File: config.mk
export PLATFORM = asap7
export DESIGN_NAME = hazard_scoreboard
export DESIGN_NICKNAME = d
export VERILOG_FILES = /design/src/rtl/hazard_scoreboard_pkg.sv /design/src/rtl/pend_counter.sv /design/src/rtl/hazard_scoreboard.sv
export SDC_FILE = /design/constraint.sdc
export NUM_CORES = 1
export LEC_CHECK = 0
export BUFFER_PORTS_ARGS = -buffer_cell BUFx2_ASAP7_75t_R
export CAP_MARGIN = 10
export CORE_MARGIN = 0.75
export CORE_UTILIZATION = 60
export CORNER = WC
export CTS_BUF_LIST = BUFx4_ASAP7_75t_R
export DETAILED_ROUTE_END_ITERATION = 8
export PLACE_DENSITY = 0.78
export SLEW_MARGIN = 20
export SYNTH_ARGS = -nofsm -noshare
export SYNTH_HDL_FRONTEND = slang
export SYNTH_SLANG_ARGS = --single-unit
File: constraint.sdc
# times in ps, capacitances in fF
create_clock -name clk -period 1135 [get_ports clk]
set_clock_uncertainty 20 [all_clocks]
set_input_delay 113.5 -clock clk [delete_from_list [all_inputs] [get_ports clk]]
set_output_delay 113.5 -clock clk [all_outputs]
set_load 1 [all_outputs]
File: src/rtl/hazard_scoreboard_pkg.sv
// Shared constants for the long-latency hazard scoreboard.
package hazard_scoreboard_pkg;
  // Register-index width for the 32-entry DeltaRV register file
  localparam int RIDX_W_DEF = 5;
  // Bit positions inside id_valid_reg (bit 0 marks rd and is not used here)
  localparam int VR_RS1 = 1;
  localparam int VR_RS2 = 2;
endpackage

File: src/rtl/pend_counter.sv
// Per-register count of in-flight long-latency writes.
module pend_counter #(
  parameter int CNT_W   = 3,
  parameter int MAX_CNT = 4
) (
  input  logic             clk,
  input  logic             rst_n,
  input  logic             inc,
  input  logic             dec,
  output logic [CNT_W-1:0] count,
  output logic             nz,
  output logic             is_last
);
  // Up/down count; a simultaneous inc and dec leaves the count unchanged
  always_ff @(posedge clk) begin
    if (!rst_n)
      count <= '0;
    else if (inc && !dec && count != CNT_W'(MAX_CNT))
      count <= count + 1'b1;
    else if (dec && !inc && count != '0)
      count <= count - 1'b1;
  end

  // Status flags used for hazard forwarding and completion qualification
  always_comb begin
    nz      = (count != '0);
    is_last = (count == CNT_W'(1));
  end
endmodule

File: src/rtl/hazard_scoreboard.sv
// Per-register scoreboard of outstanding long-latency writes; stalls ID on
// a read of an in-flight register or when the outstanding limit would be hit.
module hazard_scoreboard
  import hazard_scoreboard_pkg::*;
#(
  parameter int REG_COUNT      = 32,
  parameter int RIDX_W         = RIDX_W_DEF,
  parameter int MAX_PENDING    = 4,
  parameter int CNT_W          = 3,
  parameter bit FWD_STORE_DATA = 1'b1
) (
  input  logic              clk,
  input  logic              rst_n,
  input  logic              iss_valid,
  input  logic [RIDX_W-1:0] iss_rd,
  input  logic              cmp_valid,
  input  logic [RIDX_W-1:0] cmp_rd,
  input  logic [RIDX_W-1:0] id_rs1,
  input  logic [RIDX_W-1:0] id_rs2,
  input  logic [2:0]        id_valid_reg,
  input  logic              id_mem_write,
  input  logic              id_long_op,
  input  logic              flush,
  output logic              stall,
  output logic              full,
  output logic [CNT_W-1:0]  outstanding,
  output logic              err_underflow
);
  logic [REG_COUNT-1:0][CNT_W-1:0] pend;
  logic [REG_COUNT-1:0]            pend_nz, pend_last, busy;
  logic [CNT_W-1:0]                tot, tot_next;
  logic iss, iss_cnt, cmp, cmp_bad, hit1, hit2, full_next;
  logic unused_vr0;

  assign unused_vr0 = id_valid_reg[0];

  // Qualify issue/completion; an issue at the limit without a completion is
  // dropped from the counts but still counts as a same-cycle hazard
  always_comb begin
    iss      = iss_valid && !flush && (iss_rd != '0);
    cmp      = cmp_valid && (cmp_rd != '0) && pend_nz[cmp_rd];
    cmp_bad  = cmp_valid && (cmp_rd != '0) && !pend_nz[cmp_rd];
    iss_cnt  = iss && ((tot != CNT_W'(MAX_PENDING)) || cmp);
    tot_next = tot;
    if (iss_cnt && !cmp)      tot_next = tot + 1'b1;
    else if (cmp && !iss_cnt) tot_next = tot - 1'b1;
  end

  // x0 never has a write in flight
  assign pend[0]      = '0;
  assign pend_nz[0]   = 1'b0;
  assign pend_last[0] = 1'b0;
  assign busy[0]      = 1'b0;

  for (genvar r = 1; r < REG_COUNT; r++) begin : g_reg
    logic hit_iss, hit_cmp;
    assign hit_iss = (iss_rd == RIDX_W'(r));
    assign hit_cmp = (cmp_rd == RIDX_W'(r));

    pend_counter #(.CNT_W(CNT_W), .MAX_CNT(MAX_PENDING)) u_pend (
      .clk     (clk),
      .rst_n   (rst_n),
      .inc     (iss_cnt && hit_iss),
      .dec     (cmp && hit_cmp),
      .count   (pend[r]),
      .nz      (pend_nz[r]),
      .is_last (pend_last[r])
    );

    // Busy unless the last pending write completes now (forwarded)
    assign busy[r] = (pend_nz[r] && !(cmp && hit_cmp && pend_last[r])) ||
                     (iss && hit_iss);
  end

  // Total outstanding counter
  always_ff @(posedge clk) begin
    if (!rst_n) tot <= '0;
    else        tot <= tot_next;
  end

  // Sticky flag for completions that match no pending write
  always_ff @(posedge clk) begin
    if (!rst_n)       err_underflow <= 1'b0;
    else if (cmp_bad) err_underflow <= 1'b1;
  end

  // Hazard detection against the ID-stage sources
  always_comb begin
    hit1      = id_valid_reg[VR_RS1] && (id_rs1 != '0) && busy[id_rs1];
    hit2      = id_valid_reg[VR_RS2] && (id_rs2 != '0) && busy[id_rs2] &&
                !(FWD_STORE_DATA && id_mem_write);
    full_next = (tot_next == CNT_W'(MAX_PENDING));
    stall     = rst_n && (hit1 || hit2 || (id_long_op && full_next));
    full      = (tot == CNT_W'(MAX_PENDING));
    outstanding = tot;
  end
endmodule

== After elaboration in Yosys (flattened, before gate mapping) ==
Index checks and enable logic that the tools add are counted.

* Add/subtract/negate cells: 64
* Magnitude comparators: 3
* Equal/unequal tests: 127
* Multiplexer cells: 70
* Reductions and logical operators: 492

{| class="wikitable"
|+ Operators with widths
! operator !! count
|-
| logical AND 1 bit || 294
|-
| 2-to-1 mux 3 bit || 64
|-
| == test 5 bit, second input constant || 32
|-
| zero test 1 bit || 98
|-
| adder 3 x 1 -> 3 bit, second input constant || 32
|-
| inequality test 3 bit, second input constant || 32
|-
| subtractor 3 x 1 -> 3 bit, second input constant || 32
|-
| == test 3 x 1 -> 1 bit, second input constant || 31
|-
| nonzero test 3 bit || 31
|-
| == test 5 x 4 -> 1 bit, second input constant || 16
|-
| nonzero test 2 bit || 31
|-
| == test 5 x 3 -> 1 bit, second input constant || 8
|-
| logical OR 1 bit || 34
|-
| == test 5 x 2 -> 1 bit, second input constant || 4
|-
| nonzero test 5 bit || 4
|-
| < comparator 5 x 6 -> 1 bit, second input constant || 3
|-
| binary-select mux 1 bit (select 5 bit) || 3
|-
| == test 5 x 1 -> 1 bit, second input constant || 2
|-
| == test 3 bit, second input constant || 2
|-
| 2-to-1 mux 1 bit || 3
|}

* Bits in registers: 97
* Input port bits: 30
* Output and inout port bits: 6
* Word-level logic and storage cells: 789

== Logic depth before layout (Yosys ltp) ==
Gate-level depths: netlist (run 1).

* Depth in word-level cells: 16
* Gate-level depth with buffers: 16
* Gate-level depth less buffers: 11

== Cells and area by module ==
A second synthesis (run 1) with hierarchy kept.

* Cell total of the unflattened synthesis: 1,392
* Area total of the unflattened synthesis: 153.134 um^2

{| class="wikitable"
|+ Modules (own cells, without submodules)
! module !! instances !! cells an instance !! area each (um^2) !! sequential area each (um^2)
|-
| pend_counter || 31 || 29 || 3.455 || 0.875
|-
| hazard_scoreboard || 1 || 493 || 46.014 || 1.166
|}

== Worst setup path after synthesis (run 1) ==
Ideal clock, no wire load.

* Path type: input port to output port
* From: input cmp_rd[1]
* To: output stall
* Arrival time: 673.7 ps
* Required time: 1,001.5 ps
* Setup slack: 327.8 ps
* Stages: 13
* Path buffers: 2
* Cells stage by stage: BUFx4f -> NAND2x1 -> OAI22x1 -> AND2x2 -> OR5x1 -> OA21x2 -> BUFx2 -> AND3x1 -> OA211x2 -> OAI21x1 -> AO31x2 -> AND5x1 -> OA31x2

* Word-level cells in the longest chain between the ends: 15
* Elaborated cells between the ends (all ways): 211
* Those cells by class: eq/ne: 32; mux: 8; reduce/logical: 171

{| class="wikitable"
|+ RTL lines
! item !! line !! RTL
|-
| from (decl) || hazard_scoreboard.sv:17 || <nowiki>input logic [RIDX_W-1:0] cmp_rd,</nowiki>
|-
| binary-select mux 1 bit (select 5 bit) / nonzero test 5 bit (equally long branches) || hazard_scoreboard.sv:41 || <nowiki>cmp = cmp_valid && (cmp_rd != '0) && pend_nz[cmp_rd];</nowiki>
|-
| 2-to-1 mux 1 bit (not written as such) / logical AND 1 bit (equally long branches) || hazard_scoreboard.sv:41 ||
|-
| logical AND 1 bit || hazard_scoreboard.sv:41 ||
|-
| logical AND 1 bit (2 in a row) || hazard_scoreboard.sv:71 || <nowiki>assign busy[r] = (pend_nz[r] && !(cmp && hit_cmp && pend_last[r])) ||</nowiki>
|-
| zero test 1 bit || hazard_scoreboard.sv:71 ||
|-
| logical AND 1 bit || hazard_scoreboard.sv:71 ||
|-
| logical OR 1 bit || hazard_scoreboard.sv:71 ||
|-
| binary-select mux 1 bit (select 5 bit) || hazard_scoreboard.sv:90 || <nowiki>hit2 = id_valid_reg[VR_RS2] && (id_rs2 != '0) && busy[id_rs2] &&</nowiki>
|-
| 2-to-1 mux 1 bit (not written as such) || hazard_scoreboard.sv:90 ||
|-
| logical AND 1 bit (2 in a row) || hazard_scoreboard.sv:90 ||
|-
| logical OR 1 bit || hazard_scoreboard.sv:93 || <nowiki>stall = rst_n && (hit1 || hit2 || (id_long_op && full_next));</nowiki>
|-
| logical OR 1 bit (*) || hazard_scoreboard.sv:93 ||
|-
| logical AND 1 bit (*) || hazard_scoreboard.sv:93 ||
|-
| to (decl) || hazard_scoreboard.sv:24 || <nowiki>output logic stall,</nowiki>
|}

Every way passes the cells marked *; elsewhere a longest branch is shown, timed or not. The select of a mux whose other input is x is not followed.

== Worst setup path after layout (run 1) ==
* From: register g_reg[20].u_pend.count[0]
* To: output stall

* Word-level cells in the longest chain between the ends: 16
* Elaborated cells between the ends (all ways): 180
* Those cells by class: eq/ne: 2; mux: 8; reduce/logical: 170

{| class="wikitable"
|+ RTL lines
! item !! line !! RTL
|-
| from (decl) || pend_counter.sv:10 || <nowiki>output logic [CNT_W-1:0] count,</nowiki>
|-
| from (signal assigned) || pend_counter.sv:19 || <nowiki>count <= count + 1'b1;</nowiki>
|-
| from (signal assigned) || pend_counter.sv:21 || <nowiki>count <= count - 1'b1;</nowiki>
|-
| nonzero test 3 bit || pend_counter.sv:26 || <nowiki>nz = (count != '0);</nowiki>
|-
| binary-select mux 1 bit (select 5 bit) || hazard_scoreboard.sv:41 ||
|-
| 2-to-1 mux 1 bit (not written as such) || hazard_scoreboard.sv:41 ||
|-
| logical AND 1 bit || hazard_scoreboard.sv:41 ||
|-
| logical AND 1 bit (2 in a row) || hazard_scoreboard.sv:71 ||
|-
| zero test 1 bit || hazard_scoreboard.sv:71 ||
|-
| logical AND 1 bit || hazard_scoreboard.sv:71 ||
|-
| logical OR 1 bit || hazard_scoreboard.sv:71 ||
|-
| binary-select mux 1 bit (select 5 bit) || hazard_scoreboard.sv:90 ||
|-
| 2-to-1 mux 1 bit (not written as such) || hazard_scoreboard.sv:90 ||
|-
| logical AND 1 bit (2 in a row) || hazard_scoreboard.sv:90 ||
|-
| logical OR 1 bit || hazard_scoreboard.sv:93 ||
|-
| logical OR 1 bit (*) || hazard_scoreboard.sv:93 ||
|-
| logical AND 1 bit (*) || hazard_scoreboard.sv:93 ||
|}

Marks and branches as above.

==> impl_metrics.toml, run 1 <==
[power]
share_seq_of_total_power = 0.509
power_density_mw_per_mm2 = 1250
power_mw = 0.166
comb_power_share = 0.237
p_leak_nw = 1950
swShare = 0.310
p_clk_frac = 0.255
internal-power_mw = 0.112
p_sw_mw = 0.0514
max-vdd-ir-drop_v = 0.000621

[placement]
dp.cells = 1215
postPlaceCellArea_um2 = 132
gp_congestion = 0.642
io_buffer_count = 34
place_hpwl_mm = 2.27
pre_cts_ws_ps = 157

[global_routing]
grt_max_degree = 51
grt_pass1_vias = 8681
grt_pass1_wl_mm = 4.58
grt_use_total = 0.137
gr-total-overflow = 0

[route]
wl_mm = 3.02
drt-vias-per-instance = 8.35
post_drt_wl_per_cell_um = 2.45
firstDrtPassIters = 4
drtAntennaViolNets = 0
drt_iter0_drc = 311
vias = 10276
drcViolationCount = 0

[logic_synthesis]
postSynthCellCount = 1141
syn-mean-instance-area_um2 = 0.115
async_reset_ff_frac = 0
yosysTopAreaCellShare = 0.215
synthTopCellsByArea = "DFFHQNx1 (21%), AND2x2 (9.5%), XNOR2x2 (8.6%)"
synth-seq-cells = 97
yosys.area.top_type = "DFFHQNx1"
yosysMostFrequentCell = "AND2x2"
synth_commonest_cells = "AND2x2 (143), AND3x1 (97), DFFHQNx1 (97)"
syn_nets = 1171
yosys_warnings = 1
synth_cell_types = 42
ys_seq_area_frac = 0.215
synthesis.area_um2 = 132
synth_flop_cell = "DFFHQNx1"

[sta]
finalMaxSlewViolations = 0
max_slew_margin = 0.290
rsz0062_at_grt = "no"
worst_slew_pin_slew_ps = 227
layout_setup_ws_ps = 129
fmax_mhz = 994
setup_violations = 0
timing.final.crit_share = 0.886
fin_setup_tns_ps = 0
finalHoldWorstSlack_ps = 56.3
hold_viol = 0
post-route-min-period_ps = 1006

[critical_path]
path_buf_inv = 1
cp_top_family = "compound AO/OA/AOI/OAI gates"
cp_cell_sequence = "AND3x1 > AOI211x1 > AO21x1 > AOI211x1 > AOI21x1 > OA211x2 > AO221x1 > OAI21x1 > AO22x1 > AND5x1 > OA31x2 > BUFx2"
slowest_stage = "DFFHQNx1"
cpMostUsedCell = "AOI211x1"
endpoint_kind = "output port"
path_max_fanout = 19
cp-start-kind = "register"
crit_required_ps = 1002
max_stage_delay_ps = 125
cp.arrival_ps = 872
criticalPathCategory = "register to output port"

[status]
status = "completed"

[clocking]
clock-sinks = 97
cts_root_buf = "BUFx4"
post_cts_resized = 0
clock_latency_ps = 101
path_clk_slew_ps = 44
htreeDepth = 3
hold_buffers = 0
cts_tree = "done"
cts_setup_buffers = 0
cts_buffer_depth = 2
numCtsBuffers = 9

[die]
die_width_um = 16.3
start_util = 0.610
pin_count = 36
coreArea_um2 = 216
dieHeight_um = 16.3
rows = 54
dieArea_um2 = 266

[layout]
final_nets = 1148
postLayoutCellArea_um2 = 133
diodes = 0
final_core_util = 0.616
drive_above_1_share = 0.381
area_growth_syn_to_layout_pct = 1.02
layoutNonFillerInstCount = 1231

[worst_hold_path]
min_path_type = "input port to register"

[flow_run]
maxCapViolCount = 0
[worst paths after layout]
path                             start                        end  slack [ps]  cells after the start
max          g_reg[20].u_pend.count[0]                      stall         129                     12
min reg2reg              err_underflow              err_underflow          61                      1
max reg2reg  g_reg[20].u_pend.count[0]  g_reg[29].u_pend.count[1]         317                     11
min                          cmp_valid              err_underflow          56                      4
[cell type report]
cell class,instances,area [um2]
repair buffers,37,2.73
inverters,98,4.33
multi-input cells,875,93.0
well taps,108,3.15
fillers,1219,82.7
clock inverters,6,0.452
clock buffers,10,1.02
flip-flops and latches,97,28.3
[metal layers]
layer  GRT usage  vias up  wire length, um
M5        0.0243        2               72
M4        0.0454       94              432
M7             0        -                0
M2         0.331     5482             1090
M1             -     3904                -
M6             0        0                2
M3         0.267      794             1420
[registers in the layout (all words and copies together), names as in the netlist]
name            cells
outstanding         3
err_underflow       1
g.u_pend.count     93
[kinds of logic after synthesis]
family | synth area share
AOI/OAI and AO/OA | 0.260
buffers and inverters | 0.0785
and+or+nand+nor | 0.332
xor gates and xnor gates | 0.115
DFF | 0.215
[power groups by stage]
stage	logic, mW	registers [mW]	clock network, mW
after floorplan	0.0348	0.0866	0
after detailed placement	0.0384	0.0877	0
after global placement	0.0383	0.0877	0
after global routing	0.0403	0.0844	0.0445
final	0.0392	0.0843	0.0422
after CTS	0.0386	0.0842	0.0425
[placed cells by master (no fill, tap or decap), types with 4 or more instances in the layout]
cell / instances
DFFHQNx1: 97
AO32x1: 10
AO21x1: 72
INVx2: 4
AO22x1: 18
OR3x1: 57
AND3x1: 97
NOR2x1: 39
AOI211x1: 9
AO221x1: 11
AND2x2: 143
AND5x1: 4
NAND3x1: 5
XNOR2x2: 71
AND4x1: 21
OAI22x1: 6
NAND2x1: 68
AOI21x1: 32
OR2x2: 27
OA21x2: 46
BUFx2: 35
XOR2x2: 11
OA211x2: 62
XNOR2x1: 11
BUFx4: 10
OR4x1: 17
INVx1: 96
OAI21x1: 18
[worst min-delay path: stages]
cell     delay (ps)
BUFx2            30
OAI21x1          17
AO21x1           27
AOI21x1          14
Note: power is estimated with default switching activity, not from simulation.
==> run 2, diff against run 1 <==
Settings changed: ABC_AREA set to 1, MAX_ROUTING_LAYER set to M5, SKIP_LAST_GASP set to 1.
==> impl_metrics.toml, run 2 <==
[status]
status = "completed"

[clocking]
cts_buffer_depth = 2
cts_root_buf = "BUFx4"
hold_buffers = 0
cts_tree = "done"
path_clk_slew_ps = 52
numCtsBuffers = 9
clock_latency_ps = 104
htreeDepth = 3
post_cts_resized = 0
clock-sinks = 97
cts_setup_buffers = 0

[route]
wl_mm = 2.86
drt-vias-per-instance = 7.36
m2Wirelength_mm = 1.10
routed-wl-m3_mm = 1.42
drtAntennaViolNets = 0
post_drt_wl_per_cell_um = 1.98
wl_m4_um = 294
vias = 10607
firstDrtPassIters = 4
drt_iter0_drc = 177
drcViolationCount = 0

[placement]
gp_congestion = 0.705
io_buffer_count = 34
postPlaceCellArea_um2 = 143
place_hpwl_mm = 2.24

[sta]
rsz0062_at_grt = "no"
fmax_mhz = 986
setup_violations = 0
timing.final.crit_share = 0.894
finalMaxSlewViolations = 0
max_slew_margin = 0.277
worst_slew_pin_slew_ps = 231
fin_setup_tns_ps = 0
post-route-min-period_ps = 1014
hold_viol = 0

[logic_synthesis]
synth_flop_cell = "DFFHQNx1"
yosysTopAreaCellShare = 0.203
syn-mean-instance-area_um2 = 0.107
yosys.area.top_type = "DFFHQNx1"
synthesis.area_um2 = 139
synth_cell_types = 37
yosys_warnings = 1
synth-seq-cells = 97
postSynthCellCount = 1308
ys_seq_area_frac = 0.203
synthTopCellsByArea = "DFFHQNx1 (20%), OAI21x1 (9.9%), NAND2x1 (9.7%)"
yosysMostFrequentCell = "INVx1"
syn_nets = 1338
synth_commonest_cells = "INVx1 (182), NAND2x1 (155), NOR2x1 (123)"
async_reset_ff_frac = 0

[critical_path]
cp_cell_sequence = "NAND2x1 > OAI21x1 > NAND2x1 > OAI21x1 > NAND2x1 > OAI21x1 > AOI21x1 > BUFx2 > AND3x1 > OAI21x1 > AOI21x1 > AOI21x1 > OAI21x1 > NAND2x1 > NAND2x1 > AOI21x1 > BUFx2"
max_stage_delay_ps = 117
cp.arrival_ps = 881
criticalPathCategory = "register to output port"
path_max_fanout = 11
crit_required_ps = 1002
slowest_stage = "DFFHQNx1"
cp-start-kind = "register"
endpoint_kind = "output port"

[die]
coreArea_um2 = 230
rows = 56
pin_count = 36
start_util = 0.606
die_width_um = 16.7
dieHeight_um = 16.7
dieArea_um2 = 280

[power]
p_leak_nw = 2080
power_density_mw_per_mm2 = 1080
max-vdd-ir-drop_v = 0.000491

[global_routing]
grt_max_degree = 34
gr-total-overflow = 0
grt_pass1_vias = 9538
grt_pass1_wl_mm = 4.51
grt_use_total = 0.161

[layout]
largest_reg_flops = 93
regMostFlops = "g.u_pend.count"
layout_commonest_cell = "INVx1"
layout_common_cells = "INVx1 (181), NAND2x1 (155), NOR2x1 (123), OAI21x1 (118), AOI21x1 (104)"
final_nets = 1354
diodes = 0
area_growth_syn_to_layout_pct = 3.51
postLayoutCellArea_um2 = 144
drive_above_1_share = 0.244

[flow_run]
maxCapViolCount = 0

[worst_hold_path]
min_path_type = "register to register"
==> run 2: cell count changes after synthesis, moves of 42 or more <==
cell | before | now
INVx1 | 96 | 182
NOR2x1 | 39 | 123
AOI21x1 | 32 | 104
AND2x2 | 143 | 101
NAND2x1 | 68 | 155
OAI21x1 | 18 | 118
XNOR2x2 | 71 | 0
==> run 2: area by class of cell <==
type,instances,area [um2]
clock inverter,7,0.860
fill,1313,85.9
clock buffer,9,0.919
multi-input combinational,977,99.1
sequential,97,28.3
inverter,198,8.94
tap,112,3.27
timing repair buffer,41,3.00
==> run 2: worst paths after layout <==
check / to / cells past startpoint / slack [ps] / from
worst max-delay path: stall / 17 / 121 / g_reg[14].u_pend.count[0]
worst min-delay path: g_reg[9].u_pend.count[2] / 1 / 72 / g_reg[9].u_pend.count[2]
worst max register to register: g_reg[12].u_pend.count[2] / 16 / 208 / g_reg[14].u_pend.count[0]
worst min register to register: g_reg[9].u_pend.count[2] / 1 / 72 / g_reg[9].u_pend.count[2]
==> run 2: critical path: cells and delay by family, from the launching register on <==
kind,cells,cell delay [ps]
compound gates,9,305
simple gates,6,226
buf+inv,2,126
flops,1,117
==> run 2: report_power, final <==
part	total, mW	switching, mW	leakage, nW	internal (mW)
Clock	0.0452	0.0310	25.6	0.0142
Combinational	0.0292	0.0178	1810	0.00963
Sequential	0.0817	0.00113	245	0.0804
==> run 2: cells by family (layout without fill, tap and decap cells) <==
kind of cell | Yosys count | after routing | synth area share
compound gates | 410 | 410 | 0.326
xor+xnor | 31 | 31 | 0.0357
flops | 97 | 97 | 0.203
buf+inv | 234 | 255 | 0.0867
simple gates | 536 | 536 | 0.349
==> run 2: through the flow <==
stage / total power [mW] / util / hold slack [ps] / setup WS (ps) / std cells
after floorplan: 0.109 / - / 64.3 / 378 / 1308
after global routing: 0.160 / 0.627 / 74.7 / 89.2 / 1441
after detailed placement: 0.114 / 0.619 / 72.5 / 124 / 1425
after global placement: 0.114 / 0.619 / 72.6 / 128 / 1425
after CTS: 0.156 / 0.627 / 72.8 / 124 / 1441
final: 0.156 / 0.627 / 72.2 / 121 / 1441
==> run 2: layer usage <==
metal / global-route usage / vias up / part of all wire
M5: 0.0193 / 0 / 0.015
M6: - / 0 / 0
M3: 0.258 / 538 / 0.50
M4: 0.0250 / 51 / 0.10
M2: 0.298 / 5702 / 0.38
M1: - / 4316 / -
M7: - / - / 0
